<file path="config.mk">
export PLATFORM = ihp-sg13g2
export DESIGN_NAME = recoded_to_ieee_pipe
export DESIGN_NICKNAME = d
export VERILOG_FILES = /design/src/rtl/recoded_to_ieee_pkg.sv /design/src/rtl/recoded_to_ieee_lane.sv /design/src/rtl/recoded_to_ieee_pipe.sv
export SDC_FILE = /design/constraint.sdc
export NUM_CORES = 1
export LEC_CHECK = 0
export BUFFER_PORTS_ARGS = -buffer_cell sg13g2_buf_2
export CORE_ASPECT_RATIO = 1.4
export CORE_MARGIN = 20
export CORE_UTILIZATION = 52
export DETAILED_ROUTE_END_ITERATION = 8
export HOLD_SLACK_MARGIN = 0.06
export PLACE_DENSITY = 0.78
export SLEW_MARGIN = 20
export SYNTH_ARGS = -nofsm -noshare
export SYNTH_HDL_FRONTEND = slang
export SYNTH_SLANG_ARGS = --single-unit
</file>
<file path="constraint.sdc">
create_clock -name clk -period 1.05 [get_ports clk]
set_clock_uncertainty 0.1 [all_clocks]
set_input_delay 0 -clock clk [delete_from_list [all_inputs] [get_ports clk]]
set_output_delay 0 -clock clk [all_outputs]
set_load 0.1 [all_outputs]
</file>
<file path="src/rtl/recoded_to_ieee_pkg.sv">
// Shared definitions for the recoded-to-IEEE floating-point converter.
//   - ceil_log2   : constant helper for sizing counters/indices
//   - REC_CLS_*   : top-bit class encodings of the recoded exponent
//   - rec_bias    : the B+1 bias (B = 2^(EXP_SIZE-1)) removed from normal exponents
//   - lane_class_e: per-lane decoded class
package recoded_to_ieee_pkg;

  // Recoded exponent top bits: 000 = zero, 11x = special, 111 = NaN.
  localparam logic [2:0] REC_CLS_ZERO    = 3'b000;
  localparam logic [1:0] REC_CLS_SPECIAL = 2'b11;
  localparam logic [2:0] REC_CLS_NAN     = 3'b111;

  typedef enum logic [2:0] {
    LC_ZERO,
    LC_SUBNORMAL,
    LC_NORMAL,
    LC_INF,
    LC_NAN
  } lane_class_e;

  function automatic int ceil_log2(input int value);
    int r;
    r = 0;
    for (int i = 0; i < 31; i++) begin
      if ((1 << i) < value) r = i + 1;
    end
    return r;
  endfunction

  // B+1, the offset between recoded and IEEE exponents for normal numbers.
  function automatic int rec_bias(input int exp_size);
    return (1 << (exp_size - 1)) + 1;
  endfunction

endpackage

</file>
<file path="src/rtl/recoded_to_ieee_lane.sv">
// Combinational conversion of one recoded float (sign, EXP_SIZE+1 exponent,
// SIG_SIZE-1 fraction) into IEEE format.
// Ports:
//   rec_i   : recoded value, SIZE+1 bits (SIZE = EXP_SIZE+SIG_SIZE)
//   value_o : IEEE value, SIZE bits
//   snan_o  : input is a signalling NaN (fraction MSB clear)
module recoded_to_ieee_lane
  import recoded_to_ieee_pkg::*;
#(
  parameter int EXP_SIZE  = 8,
  parameter int SIG_SIZE  = 24,
  parameter int CANON_NAN = 0
) (
  input  logic [EXP_SIZE+SIG_SIZE:0]   rec_i,
  output logic [EXP_SIZE+SIG_SIZE-1:0] value_o,
  output logic                         snan_o
);

  localparam int SIZE    = EXP_SIZE + SIG_SIZE;
  localparam int EW      = EXP_SIZE + 1;
  localparam int FW      = SIG_SIZE - 1;
  localparam int BIAS_P1 = rec_bias(EXP_SIZE);
  localparam int B       = BIAS_P1 - 1;
  localparam int NORM_LO = B + 2;
  localparam int NORM_HI = 3 * B;            // exclusive
  localparam int SUB_LO  = B - SIG_SIZE + 3;
  localparam int SUB_HI  = B + 1;
  localparam logic [SIZE-1:0] CANON_QNAN =
    {1'b0, {EXP_SIZE{1'b1}}, 1'b1, {(SIG_SIZE-2){1'b0}}};

  logic              sign;
  logic [EW-1:0]     exp_rec;
  logic [FW-1:0]     frac;
  int                exp_int;
  lane_class_e       cls;
  logic [EW-1:0]     shamt;
  logic [FW-1:0]     sub_frac;
  logic [EXP_SIZE-1:0] exp_ieee;

  assign sign     = rec_i[SIZE];
  assign exp_rec  = rec_i[SIZE-1:FW];
  assign frac     = rec_i[FW-1:0];
  assign exp_int  = int'(exp_rec);

  // For subnormals the hidden one is shifted right by B+2-e (1..SIG_SIZE-1).
  assign shamt    = EW'(NORM_LO) - exp_rec;
  assign sub_frac = FW'({1'b1, frac} >> shamt);
  assign exp_ieee = EXP_SIZE'(exp_rec - EW'(BIAS_P1));

  // Exponents outside every named range collapse to a signed zero.
  always_comb begin
    cls = LC_ZERO;
    if (exp_rec[EW-1 -: 3] == REC_CLS_ZERO) begin
      cls = LC_ZERO;
    end else if (exp_rec[EW-1 -: 3] == REC_CLS_NAN) begin
      cls = LC_NAN;
    end else if (exp_rec[EW-1 -: 2] == REC_CLS_SPECIAL) begin
      cls = LC_INF;
    end else if (exp_int >= NORM_LO && exp_int < NORM_HI) begin
      cls = LC_NORMAL;
    end else if (exp_int >= SUB_LO && exp_int <= SUB_HI) begin
      cls = LC_SUBNORMAL;
    end
  end

  always_comb begin
    value_o = '0;
    snan_o  = 1'b0;
    case (cls)
      LC_NORMAL:    value_o = {sign, exp_ieee, frac};
      LC_SUBNORMAL: value_o = {sign, {EXP_SIZE{1'b0}}, sub_frac};
      LC_INF:       value_o = {sign, {EXP_SIZE{1'b1}}, {FW{1'b0}}};
      LC_NAN: begin
        // Signalling status reflects the input even when the NaN is canonicalised.
        snan_o  = ~frac[FW-1];
        value_o = (CANON_NAN != 0) ? CANON_QNAN : {sign, {EXP_SIZE{1'b1}}, frac};
      end
      default:      value_o = {sign, {(SIZE-1){1'b0}}};
    endcase
  end

endmodule

</file>
<file path="src/rtl/recoded_to_ieee_pipe.sv">
// LANES-wide recoded-to-IEEE converter followed by a STAGES-deep (1..4)
// elastic register pipeline carrying data, tag and signalling-NaN flags.
// Ports:
//   clk, rst_n           : clock, asynchronous active-low reset
//   in_valid/in_ready    : input handshake
//   in_data              : LANES recoded values, lane k at [k*(SIZE+1) +: SIZE+1]
//   in_tag               : sideband tag travelling with the beat
//   out_valid/out_ready  : output handshake
//   out_data             : LANES IEEE values, lane k at [k*SIZE +: SIZE]
//   out_tag, out_snan    : tag and per-lane signalling-NaN flags
//
// Handshake: a beat moves across an interface on a rising edge where valid
// and ready are both high. out_valid/out_data/out_tag/out_snan hold while
// out_valid=1 and out_ready=0. Stage i loads whenever it or any later stage
// is empty, or the output accepts, so bubbles collapse and a full pipe can
// accept and emit in the same cycle. in_ready follows out_ready
// combinationally; in_data only reaches the outputs through registers.
module recoded_to_ieee_pipe
  import recoded_to_ieee_pkg::*;
#(
  parameter int EXP_SIZE  = 8,
  parameter int SIG_SIZE  = 24,
  parameter int LANES     = 1,
  parameter int STAGES    = 2,
  parameter int TAG_W     = 4,
  parameter int CANON_NAN = 0
) (
  input  logic                                  clk,
  input  logic                                  rst_n,
  input  logic                                  in_valid,
  output logic                                  in_ready,
  input  logic [LANES*(EXP_SIZE+SIG_SIZE+1)-1:0] in_data,
  input  logic [TAG_W-1:0]                      in_tag,
  output logic                                  out_valid,
  input  logic                                  out_ready,
  output logic [LANES*(EXP_SIZE+SIG_SIZE)-1:0]  out_data,
  output logic [TAG_W-1:0]                      out_tag,
  output logic [LANES-1:0]                      out_snan
);

  localparam int SIZE = EXP_SIZE + SIG_SIZE;
  localparam int DW   = LANES * SIZE;
  localparam int PW   = LANES + TAG_W + DW;   // {snan, tag, data}

  logic [DW-1:0]    conv_data;
  logic [LANES-1:0] conv_snan;

  for (genvar k = 0; k < LANES; k++) begin : g_lane
    recoded_to_ieee_lane #(
      .EXP_SIZE  (EXP_SIZE),
      .SIG_SIZE  (SIG_SIZE),
      .CANON_NAN (CANON_NAN)
    ) u_lane (
      .rec_i   (in_data[k*(SIZE+1) +: SIZE+1]),
      .value_o (conv_data[k*SIZE +: SIZE]),
      .snan_o  (conv_snan[k])
    );
  end

  logic [STAGES-1:0] vld_q;
  logic [STAGES-1:0] vld_d;
  logic [STAGES-1:0] load;
  logic [PW-1:0]     pay_q [STAGES];
  logic [PW-1:0]     pay_d [STAGES];

  // Stage i may shift if any stage from i to the end has a hole, or the
  // output is taking the last stage this cycle.
  always_comb begin
    for (int i = 0; i < STAGES; i++) begin
      load[i] = out_ready;
      for (int j = i; j < STAGES; j++) begin
        if (!vld_q[j]) load[i] = 1'b1;
      end
    end
  end

  always_comb begin
    for (int i = 0; i < STAGES; i++) begin
      vld_d[i] = vld_q[i];
      pay_d[i] = pay_q[i];
    end
    if (load[0]) begin
      vld_d[0] = in_valid;
      if (in_valid) pay_d[0] = {conv_snan, in_tag, conv_data};
    end
    for (int i = 1; i < STAGES; i++) begin
      if (load[i]) begin
        vld_d[i] = vld_q[i-1];
        if (vld_q[i-1]) pay_d[i] = pay_q[i-1];
      end
    end
  end

  always_ff @(posedge clk or negedge rst_n) begin
    if (!rst_n) begin
      vld_q <= '0;
      for (int i = 0; i < STAGES; i++) pay_q[i] <= '0;
    end else begin
      vld_q <= vld_d;
      for (int i = 0; i < STAGES; i++) pay_q[i] <= pay_d[i];
    end
  end

  assign in_ready  = load[0];
  assign out_valid = vld_q[STAGES-1];
  assign {out_snan, out_tag, out_data} = pay_q[STAGES-1];

endmodule

</file>
==> results of run 1 <==
## final timing paths
check	startpoint	endpoint	slack [ns]	cells past startpoint
min	in_data[30]	pay_q[67]	0.08	5
min reg2reg	out_data[10]	out_data[10]	0.18	2
max in group asynchronous	rst_n	pay_q[51]	0.24	4
max reg2reg	vld_q[1]	pay_q[41]	0	6
min in group asynchronous	rst_n	pay_q[64]	0.23	2
max	in_data[1]	pay_q[37]	-0.01	7
## cells by family after synthesis
logic type	after synthesis	share of synthesized area
flip-flops	76	0.435
AO/OA/AOI/OAI	94	0.115
AND/OR/NAND/NOR	123	0.124
XOR/XNOR	6	0.0102
buffers and inverters	86	0.0865
multiplexers	87	0.229
## state kept, by name (all words and copies together) (netlist names)
signal / cells
out_data: 32
out_snan: 1
vld_q: 2
out_tag: 4
pay_q: 37
## Yosys cell counts
cell type  instances  area, um2
nand3_1           13        118
inv_1             12       65.3
mux4_1            19        724
and2_1            16        145
nor4_1             1       10.9
a22oi_1           24        260
dfrbpq_1          76       3720
nand4_1            3       32.7
a21o_1            12        152
nor2_2             1       10.9
or2_1              2       18.1
nand3b_1           1       12.7
mux2_1            68       1230
buf_8              3       70.8
nand2b_1          11       99.8
nor3_2             2       32.7
and4_1             2       29.0
a221oi_1           9        131
o21ai_1           33        299
or3_1              2       25.4
nor3_1             5       45.4
a21oi_1           16        145
xnor2_1            3       43.5
xor2_1             3       43.5
buf_2              9       81.6
buf_4             10        145
nor2b_1            8       72.6
nor2_1            16        116
nand2_1           39        283
and3_1             1       12.7
buf_1             52        377
## through the flow
| step | cells | setup TNS [ns] | power, mW | hold slack [ns] |
|---|---|---|---|---|
| CTS | 678 | 0 | 10.9 | 0.0642 |
| finish | 684 | -0.0112 | 10.9 | 0.0811 |
| detailed placement | 609 | -4.14 | 7.48 | 0.0787 |
| global route | 684 | -0.451 | 11.3 | 0.0813 |
| global placement | 609 | -3.43 | 7.42 | 0.0728 |
| floorplan | 472 | -28.49 | 6.88 | -0.00325 |
## layout make-up
class | count | share of cell area
clock buffer | 28 | 0.0718
clock inverter | 4 | 0.00188
timing repair buffer | 254 | 0.240
sequential | 76 | 0.323
multi-input combinational | 310 | 0.358
inverter | 12 | 0.00565
## metal layers
layer | up-vias | routed length [um] | track usage
Metal2 | 2026 | 10000 | 0.260
Metal3 | 252 | 7450 | 0.121
Metal4 | 0 | 1780 | 0.00570
Metal5 | - | 0 | 0
Metal1 | 2164 | - | -
## worst max-delay path: cells and delay by family
kind / cells / cell delay (ns)
AOI/OAI and AO/OA: 3 / 0.36
buffers and inverters: 2 / 0.45
muxes: 2 / 0.30
## power groups by stage
stage	Sequential (mW)	Clock, mW	Combinational, mW
finish	4.76	3.35	2.83
global route	4.81	3.49	2.97
CTS	4.77	3.37	2.78
detailed placement	4.79	0	2.68
global placement	4.77	0	2.65
floorplan	4.74	0	2.14
## timing repair
action / CTS / global route
setup endpoints to repair: 1 / 45
pin swaps: 0 / 7
hold buffers: 37 / 0
gates resized for setup: 1 / 23
setup buffers: 0 / 6
endpoints found under the hold margin: 44 / 0
==> metrics.yaml, run 1 <==
run_status:
  status: "finished, violations left"
  violations: "fanout limit, setup timing"
route:
  drtIter0Drc: 402
  drtPass1Iterations: 5
  routedWlPerCell_um: 28.2
  vias_per_cell: 6.49
  antenna_left: 0
  route.detailed.drc: 0
  routed_wl_um: 19300
  vias: 4442
yosys:
  syn_area_um2: 8560
  syn_inst: 472
  avgSynthCellArea_um2: 18.1
  yosysWarnings: 1
  synthesis.nets: 513
  ys_ff_latch: 76
  synth_seq_area_share: 0.435
  ys_types: 31
power_and_ir_drop:
  netSwitchingPower_mw: 2.96
  pwr-share-comb: 0.259
  switching_share: 0.271
  power_frac_clock: 0.306
  p_seq_frac: 0.435
  p_int_mw: 7.98
  leakagePower_nw: 389
  p_per_area_nw_per_um2: 947
  ir_drop_mv: 10.8
clock_tree:
  cts.sinks: 76
  cts_buffers: 17
  root_buffer: "buf_8"
  htree_num_levels: 4
  clock_latency_ns: 0.29
  clk_pin_slew_ns: 0.03
  tritoncts: "built"
  ctsLongestPathBuffers: 2
layout:
  final_cell_area_um2: 11600
  antennaDiodeCount: 0
  drive_gt1_frac: 0.235
  multi_input_area_um2: 4130
  final_common_cell: "buf_2"
  fin_nets: 712
  syn2layout_area_growth_pct: 34.9
  utilization: 0.726
  final_cell_mix: "buf_2 (104), buf_1 (96), dfrbpq_1 (74)"
  seqCellArea_um2: 3730
  nFillCells: 655
floorplanning:
  taps: 0
  core_um2: 15900
  rows: 39
  pin_count: 80
  die_w_um: 148
  dieArea_um2: 28500
  die_h_um: 192
  start_util: 0.538
setup_path:
  worstSetupEndpointType: "flip-flop"
  path_cells: "dlygate4sd3_1 -> buf_2 -> mux4_1 -> mux2_1 -> a21o_1 -> a221oi_1 -> a221oi_1"
  path_class: "input pin to flip-flop"
  slowest_delay_ns: 0.36
  cp-start-kind: "input pin"
  cpMostUsedCell: "a221oi_1"
  path_max_fanout: 3
  cp.arrival_ns: 1.11
  cpMaxStageDelayCell: "dlygate4sd3_1"
  critPathRequiredTime_ns: 1.10
global_route:
  gr-usage-all-layers: 0.0922
  antenna_found_initial: 0
  grt_pass1_wl_um: 29700
  grt_pass1_vias: 4261
  grt_max_degree: 17
  grt_overflow_total: 0
timing:
  period_share: 1.01
  setup_violations: 1
  hold_viol_final: 0
  slew_viol_final: 0
  grt_setup_unrepaired: "yes"
  relSlewSlack: 0.909
  worst_pin_slew_ns: 0.229
  layout_min_cycle_time_ns: 1.06
  fmax_mhz: 942
  drv_fanout: 1
  setup_ws_ns: -0.0112
place:
  place_area_um2: 9920
  preCtsSetupSlack_ns: -0.224
  port_buffers: 79
  dp_hpwl_um: 14600
  globalplace.congestion: 0.514
run:
  drv_cap: 0
min_path:
  min_path_type: "input pin to flip-flop"
Note: power is estimated with default switching activity, not from simulation.
==> run 2, diff against run 1 <==
CORE_MARGIN = not set   (was 20)
CORE_UTILIZATION = 25   (was 52)
PLACE_DENSITY = not set   (was 0.78)
REMOVE_ABC_BUFFERS = 1   (was not set)
==> metrics.yaml, run 2 (synthesized netlist as in run 1, its figures left out) <==
clock_tree:
  clock_latency_ns: 0.30
  htree_num_levels: 4
  ctsLongestPathBuffers: 2
  tritoncts: "built"
  cts.sinks: 76
  cts_buffers: 17
  root_buffer: "buf_8"
  clk_pin_slew_ns: 0.03
floorplanning:
  taps: 0
  core_um2: 33600
  pin_count: 80
  die_w_um: 191
  rows: 57
  die_h_um: 254
  dieArea_um2: 48600
  start_util: 0.255
setup_path:
  worstSetupEndpointType: "flip-flop"
  path_class: "input pin to flip-flop"
  critPathRequiredTime_ns: 1.11
  path_max_fanout: 2
  cp.arrival_ns: 1.11
  rrSetupSlack_ns: 0.01
  cp-start-kind: "input pin"
timing:
  period_share: 0.998
  setup_tns_ns: 0
  fmax_mhz: 954
  setup_violations: 0
  relSlewSlack: 0.905
  slew_viol_final: 0
  grt_setup_unrepaired: "yes"
  hold_viol_final: 0
  worst_pin_slew_ns: 0.239
  drv_fanout: 1
  layout_min_cycle_time_ns: 1.05
route:
  vias: 4123
  vias_per_cell: 6.11
  wl_metal3_um: 8750
  antenna_left: 0
  routed_wl_um: 20500
  wl_metal4_um: 873
  route.detailed.drc: 0
  drtIter0Drc: 205
  drtPass1Iterations: 4
  routedWlPerCell_um: 30.4
  wl_metal2_um: 10900
min_path:
  min_path_type: "input pin to flip-flop"
layout:
  largest_register_ffs: 37
  antennaDiodeCount: 0
  final_common_cell: "buf_1"
  drive_gt1_frac: 0.227
  largest_register: "pay_q"
  fin_nets: 714
  syn2layout_area_growth_pct: 34.8
  utilization: 0.343
  final_cell_area_um2: 11500
  final_cell_mix: "buf_1 (95), buf_2 (94), dfrbpq_1 (75)"
global_route:
  grt_pass1_vias: 4348
  grt_pass1_wl_um: 30800
  antenna_found_initial: 0
  grt_max_degree: 17
  gr-usage-all-layers: 0.0572
  grt_overflow_total: 0
power_and_ir_drop:
  finalPower_mw: 10.8
  leakagePower_nw: 1460
  ir_drop_mv: 20.0
  p_per_area_nw_per_um2: 940
run:
  drv_cap: 0
place:
  globalplace.congestion: 0.498
  dp_hpwl_um: 16200
  place_area_um2: 10200
  port_buffers: 79
run_status:
  violations: "fanout limit"
  status: "finished, violations left"
==> run 2: changes by cell type in the layout (fill, tap and decap cells not counted), moves of 3 or more <==
cell and delta:
dlygate4sd3_1 -3, buf_2 -10, buf_8 +8, buf_4 -4
==> run 2: what timing repair did <==
action | CTS | global route
setup buffers | 1 | 2
endpoints found under the hold margin | 47 | 0
pin swaps | 1 | 9
hold buffers | 35 | 0
gates resized for setup | 3 | 7
setup endpoints to repair | 24 | 48
==> run 2: per-stage QoR <==
stage          hold slack (ns)  worst slack [ns]  instances
5_1_grt                 0.0749            -0.106        675
2_1_floorplan         -0.00325             -1.72        398
3_5_place_dp            0.0803            -0.270        620
6_report                0.0574           0.00195        675
3_3_place_gp            0.0855            -0.258        620
4_1_cts                 0.0309          -0.00893        677
==> run 2: cell type report <==
| cell class | instances | area, um2 |
|---|---|---|
| inverter | 12 | 65.3 |
| timing repair buffer | 256 | 2860 |
| multi-input combinational | 310 | 4130 |
| clock buffer | 17 | 749 |
| fill | 2184 | 22100 |
| sequential | 76 | 3720 |
| clock inverter | 4 | 21.8 |
==> run 2: per-layer routing <==
metal,GRT usage,share of wire
Metal2,0.144,0.53
Metal3,0.0880,0.43
Metal4,0.00224,0.043
Metal5,0,0
==> run 2: power by group <==
part           switching [mW]  internal [mW]  total, mW
clock network           0.973           2.29       3.26
logic                    1.83           1.01       2.84
registers               0.161           4.58       4.74
total                    2.96           7.88       10.8
==> run 2: path summary, 6_finish.rpt <==
path / cells after the start / to / startpoint
setup reg to reg: 6 / pay_q[41] / vld_q[1]
hold / removal: 6 / pay_q[41] / in_data[30]
setup / recovery: 6 / pay_q[37] / in_data[0]
max in group asynchronous: 4 / out_data[15] / rst_n
min in group asynchronous: 2 / pay_q[58] / rst_n
hold reg to reg: 2 / pay_q[59] / pay_q[59]
==> run 2: worst max-delay path, stage by stage <==
cell and delay, ns:
dlygate4sd3_1 0.41, mux4_1 0.22, mux2_1 0.12, a21o_1 0.13
a221oi_1 0.14, a221oi_1 0.09
==> run 3, diff against run 2 <==
CELL_PAD_IN_SITES_DETAIL_PLACEMENT = 1   (was not set)
CELL_PAD_IN_SITES_GLOBAL_PLACEMENT = 2   (was not set)
PLACE_DENSITY_LB_ADDON = 0.1   (was not set)
==> metrics.yaml, run 3 (synthesized netlist as in run 1, its figures left out) <==
min_path:
  holdPathEnd: "pay_q[62]"
  min_path_type: "input pin to flip-flop"
  min_from: "in_data[25]"
  min_path_cells: 6
timing:
  grt_setup_unrepaired: "yes"
  whs_ns: 0.0878
  worst_pin_slew_ns: 0.234
  hold_viol_final: 0
  relSlewSlack: 0.907
  setup_ws_ns: -0.00892
  fmax_mhz: 944
  drv_fanout: 1
  period_share: 1.01
  slew_viol_final: 0
  layout_min_cycle_time_ns: 1.06
  setup_violations: 1
  setup_tns_ns: -0.00892
power_and_ir_drop:
  leakagePower_nw: 1390
  p_seq_frac: 0.433
  power_frac_clock: 0.300
  switching_share: 0.275
  p_int_mw: 7.93
  netSwitchingPower_mw: 3.02
  pwr-share-comb: 0.267
  p_per_area_nw_per_um2: 919
  ir_drop_mv: 12.0
global_route:
  gr-usage-all-layers: 0.0655
  grt_max_degree: 17
  antenna_found_initial: 0
  grt_pass1_wl_um: 35100
  grt_pass1_vias: 4755
  grt_overflow_total: 0
layout:
  antennaDiodeCount: 0
  utilization: 0.354
  fin_nets: 748
  final_common_cell: "buf_1"
  syn2layout_area_growth_pct: 39.1
  largest_register: "pay_q"
  largest_register_ffs: 37
  drive_gt1_frac: 0.247
  final_cell_mix: "buf_1 (112), buf_2 (100), dfrbpq_1 (75)"
floorplanning:
  die_w_um: 191
  core_um2: 33600
  dieArea_um2: 48600
  pin_count: 80
  rows: 57
  die_h_um: 254
  start_util: 0.255
  taps: 0
route:
  antenna_left: 0
  routed_wl_um: 23100
  wl_metal3_um: 9660
  vias_per_cell: 5.94
  wl_metal2_um: 13000
  route.detailed.drc: 0
  vias: 4210
  wl_metal4_um: 425
  routedWlPerCell_um: 32.6
  top_layer: "Metal4"
  drtIter0Drc: 153
  drtPass1Iterations: 4
setup_path:
  cp.arrival_ns: 1.14
  reg2reg_to: "pay_q[67]"
  worstSetupEndpointType: "flip-flop"
  path_max_fanout: 8
  rrSetupSlack_ns: 0.01
  rr_worst_depth: 8
  cp-start-kind: "input pin"
  path_class: "input pin to flip-flop"
  reg2reg_from: "vld_q[0]"
  critPathRequiredTime_ns: 1.13
clock_tree:
  htree_num_levels: 4
  clk_pin_slew_ns: 0.03
  clock_latency_ns: 0.30
  cts_buffers: 17
  root_buffer: "buf_8"
  cts.sinks: 76
  tritoncts: "built"
  ctsLongestPathBuffers: 2
run:
  drv_cap: 0
place:
  dp_hpwl_um: 18800
  globalplace.congestion: 0.477
  port_buffers: 79
run_status:
  violations: "fanout limit, setup timing"
  status: "finished, violations left"
==> run 3: changes by cell type in the layout (fill, tap and decap cells not counted), sizes merged <==
cell,before,now
buf,238,270
dlygate4sd2,1,0
dlygate4sd3,34,37
==> run 3: area by class of cell <==
| cell class | count | area (um2) |
|---|---|---|
| Clock inverter | 4 | 21.8 |
| Sequential cell | 76 | 3720 |
| Multi-Input combinational cell | 310 | 4150 |
| Clock buffer | 17 | 749 |
| Timing Repair Buffer | 290 | 3200 |
| Inverter | 12 | 65.3 |
| Fill cell | 2359 | 21700 |
==> run 3: worst max-delay path by stage <==
stage                start   endpoint  slack [ns]  cells after the start
3_5_place_dp   in_data[24]  pay_q[41]       -0.34                      9
2_1_floorplan     vld_q[1]  pay_q[41]       -1.72                      5
3_3_place_gp   in_data[24]  pay_q[41]       -0.35                      9
5_1_grt           vld_q[0]  pay_q[38]       -0.06                      7
4_1_cts           vld_q[1]  pay_q[41]       0.001                      6
6_report       in_data[24]  pay_q[41]      -0.009                      9
==> run 3: per-stage QoR <==
step | cells | total power [mW] | worst slack, ns | cell area, um2
2_1_floorplan | 398 | 6.63 | -1.72 | 7890
3_3_place_gp | 632 | 7.56 | -0.351 | 10200
3_5_place_dp | 632 | 7.57 | -0.340 | 10200
4_1_cts | 691 | 11.0 | 0.00110 | 11600
5_1_grt | 709 | 11.4 | -0.0576 | 11900
6_report | 709 | 10.9 | -0.00892 | 11900
==> run 3: repair_timing <==
action                     in CTS  in global routing
hold endpoints to repair       49                  0
setup endpoints to repair      19                 47
hold buffers                   37                  0
resized for setup               5                 25
setup buffers                   1                 19
pin swaps                       3                 13
==> run 3: routing by layer <==
layer / vias to the layer above / track usage
Metal3: 32 / 0.0993
Metal4: 0 / 0.00171
Metal1: 2223 / -
Metal5: - / 0
Metal2: 1955 / 0.168
==> run 3: worst max-delay path, cell delays in order <==
cell and delay (ns):
buf_2 0.09, buf_4 0.12, buf_2 0.15, mux4_1 0.19, buf_1 0.08, mux2_1 0.13, a22oi_1 0.19, and2_1 0.14
a22oi_1 0.05
==> run 3: power by group through the flow <==
stage	clock network [mW]	registers, mW	logic (mW)
after floorplan	0	5.87	0.756
after global routing	3.50	4.79	3.09
final	3.29	4.74	2.92
after detailed placement	0	4.77	2.80
after global placement	0	4.77	2.79
after CTS	3.37	4.75	2.89
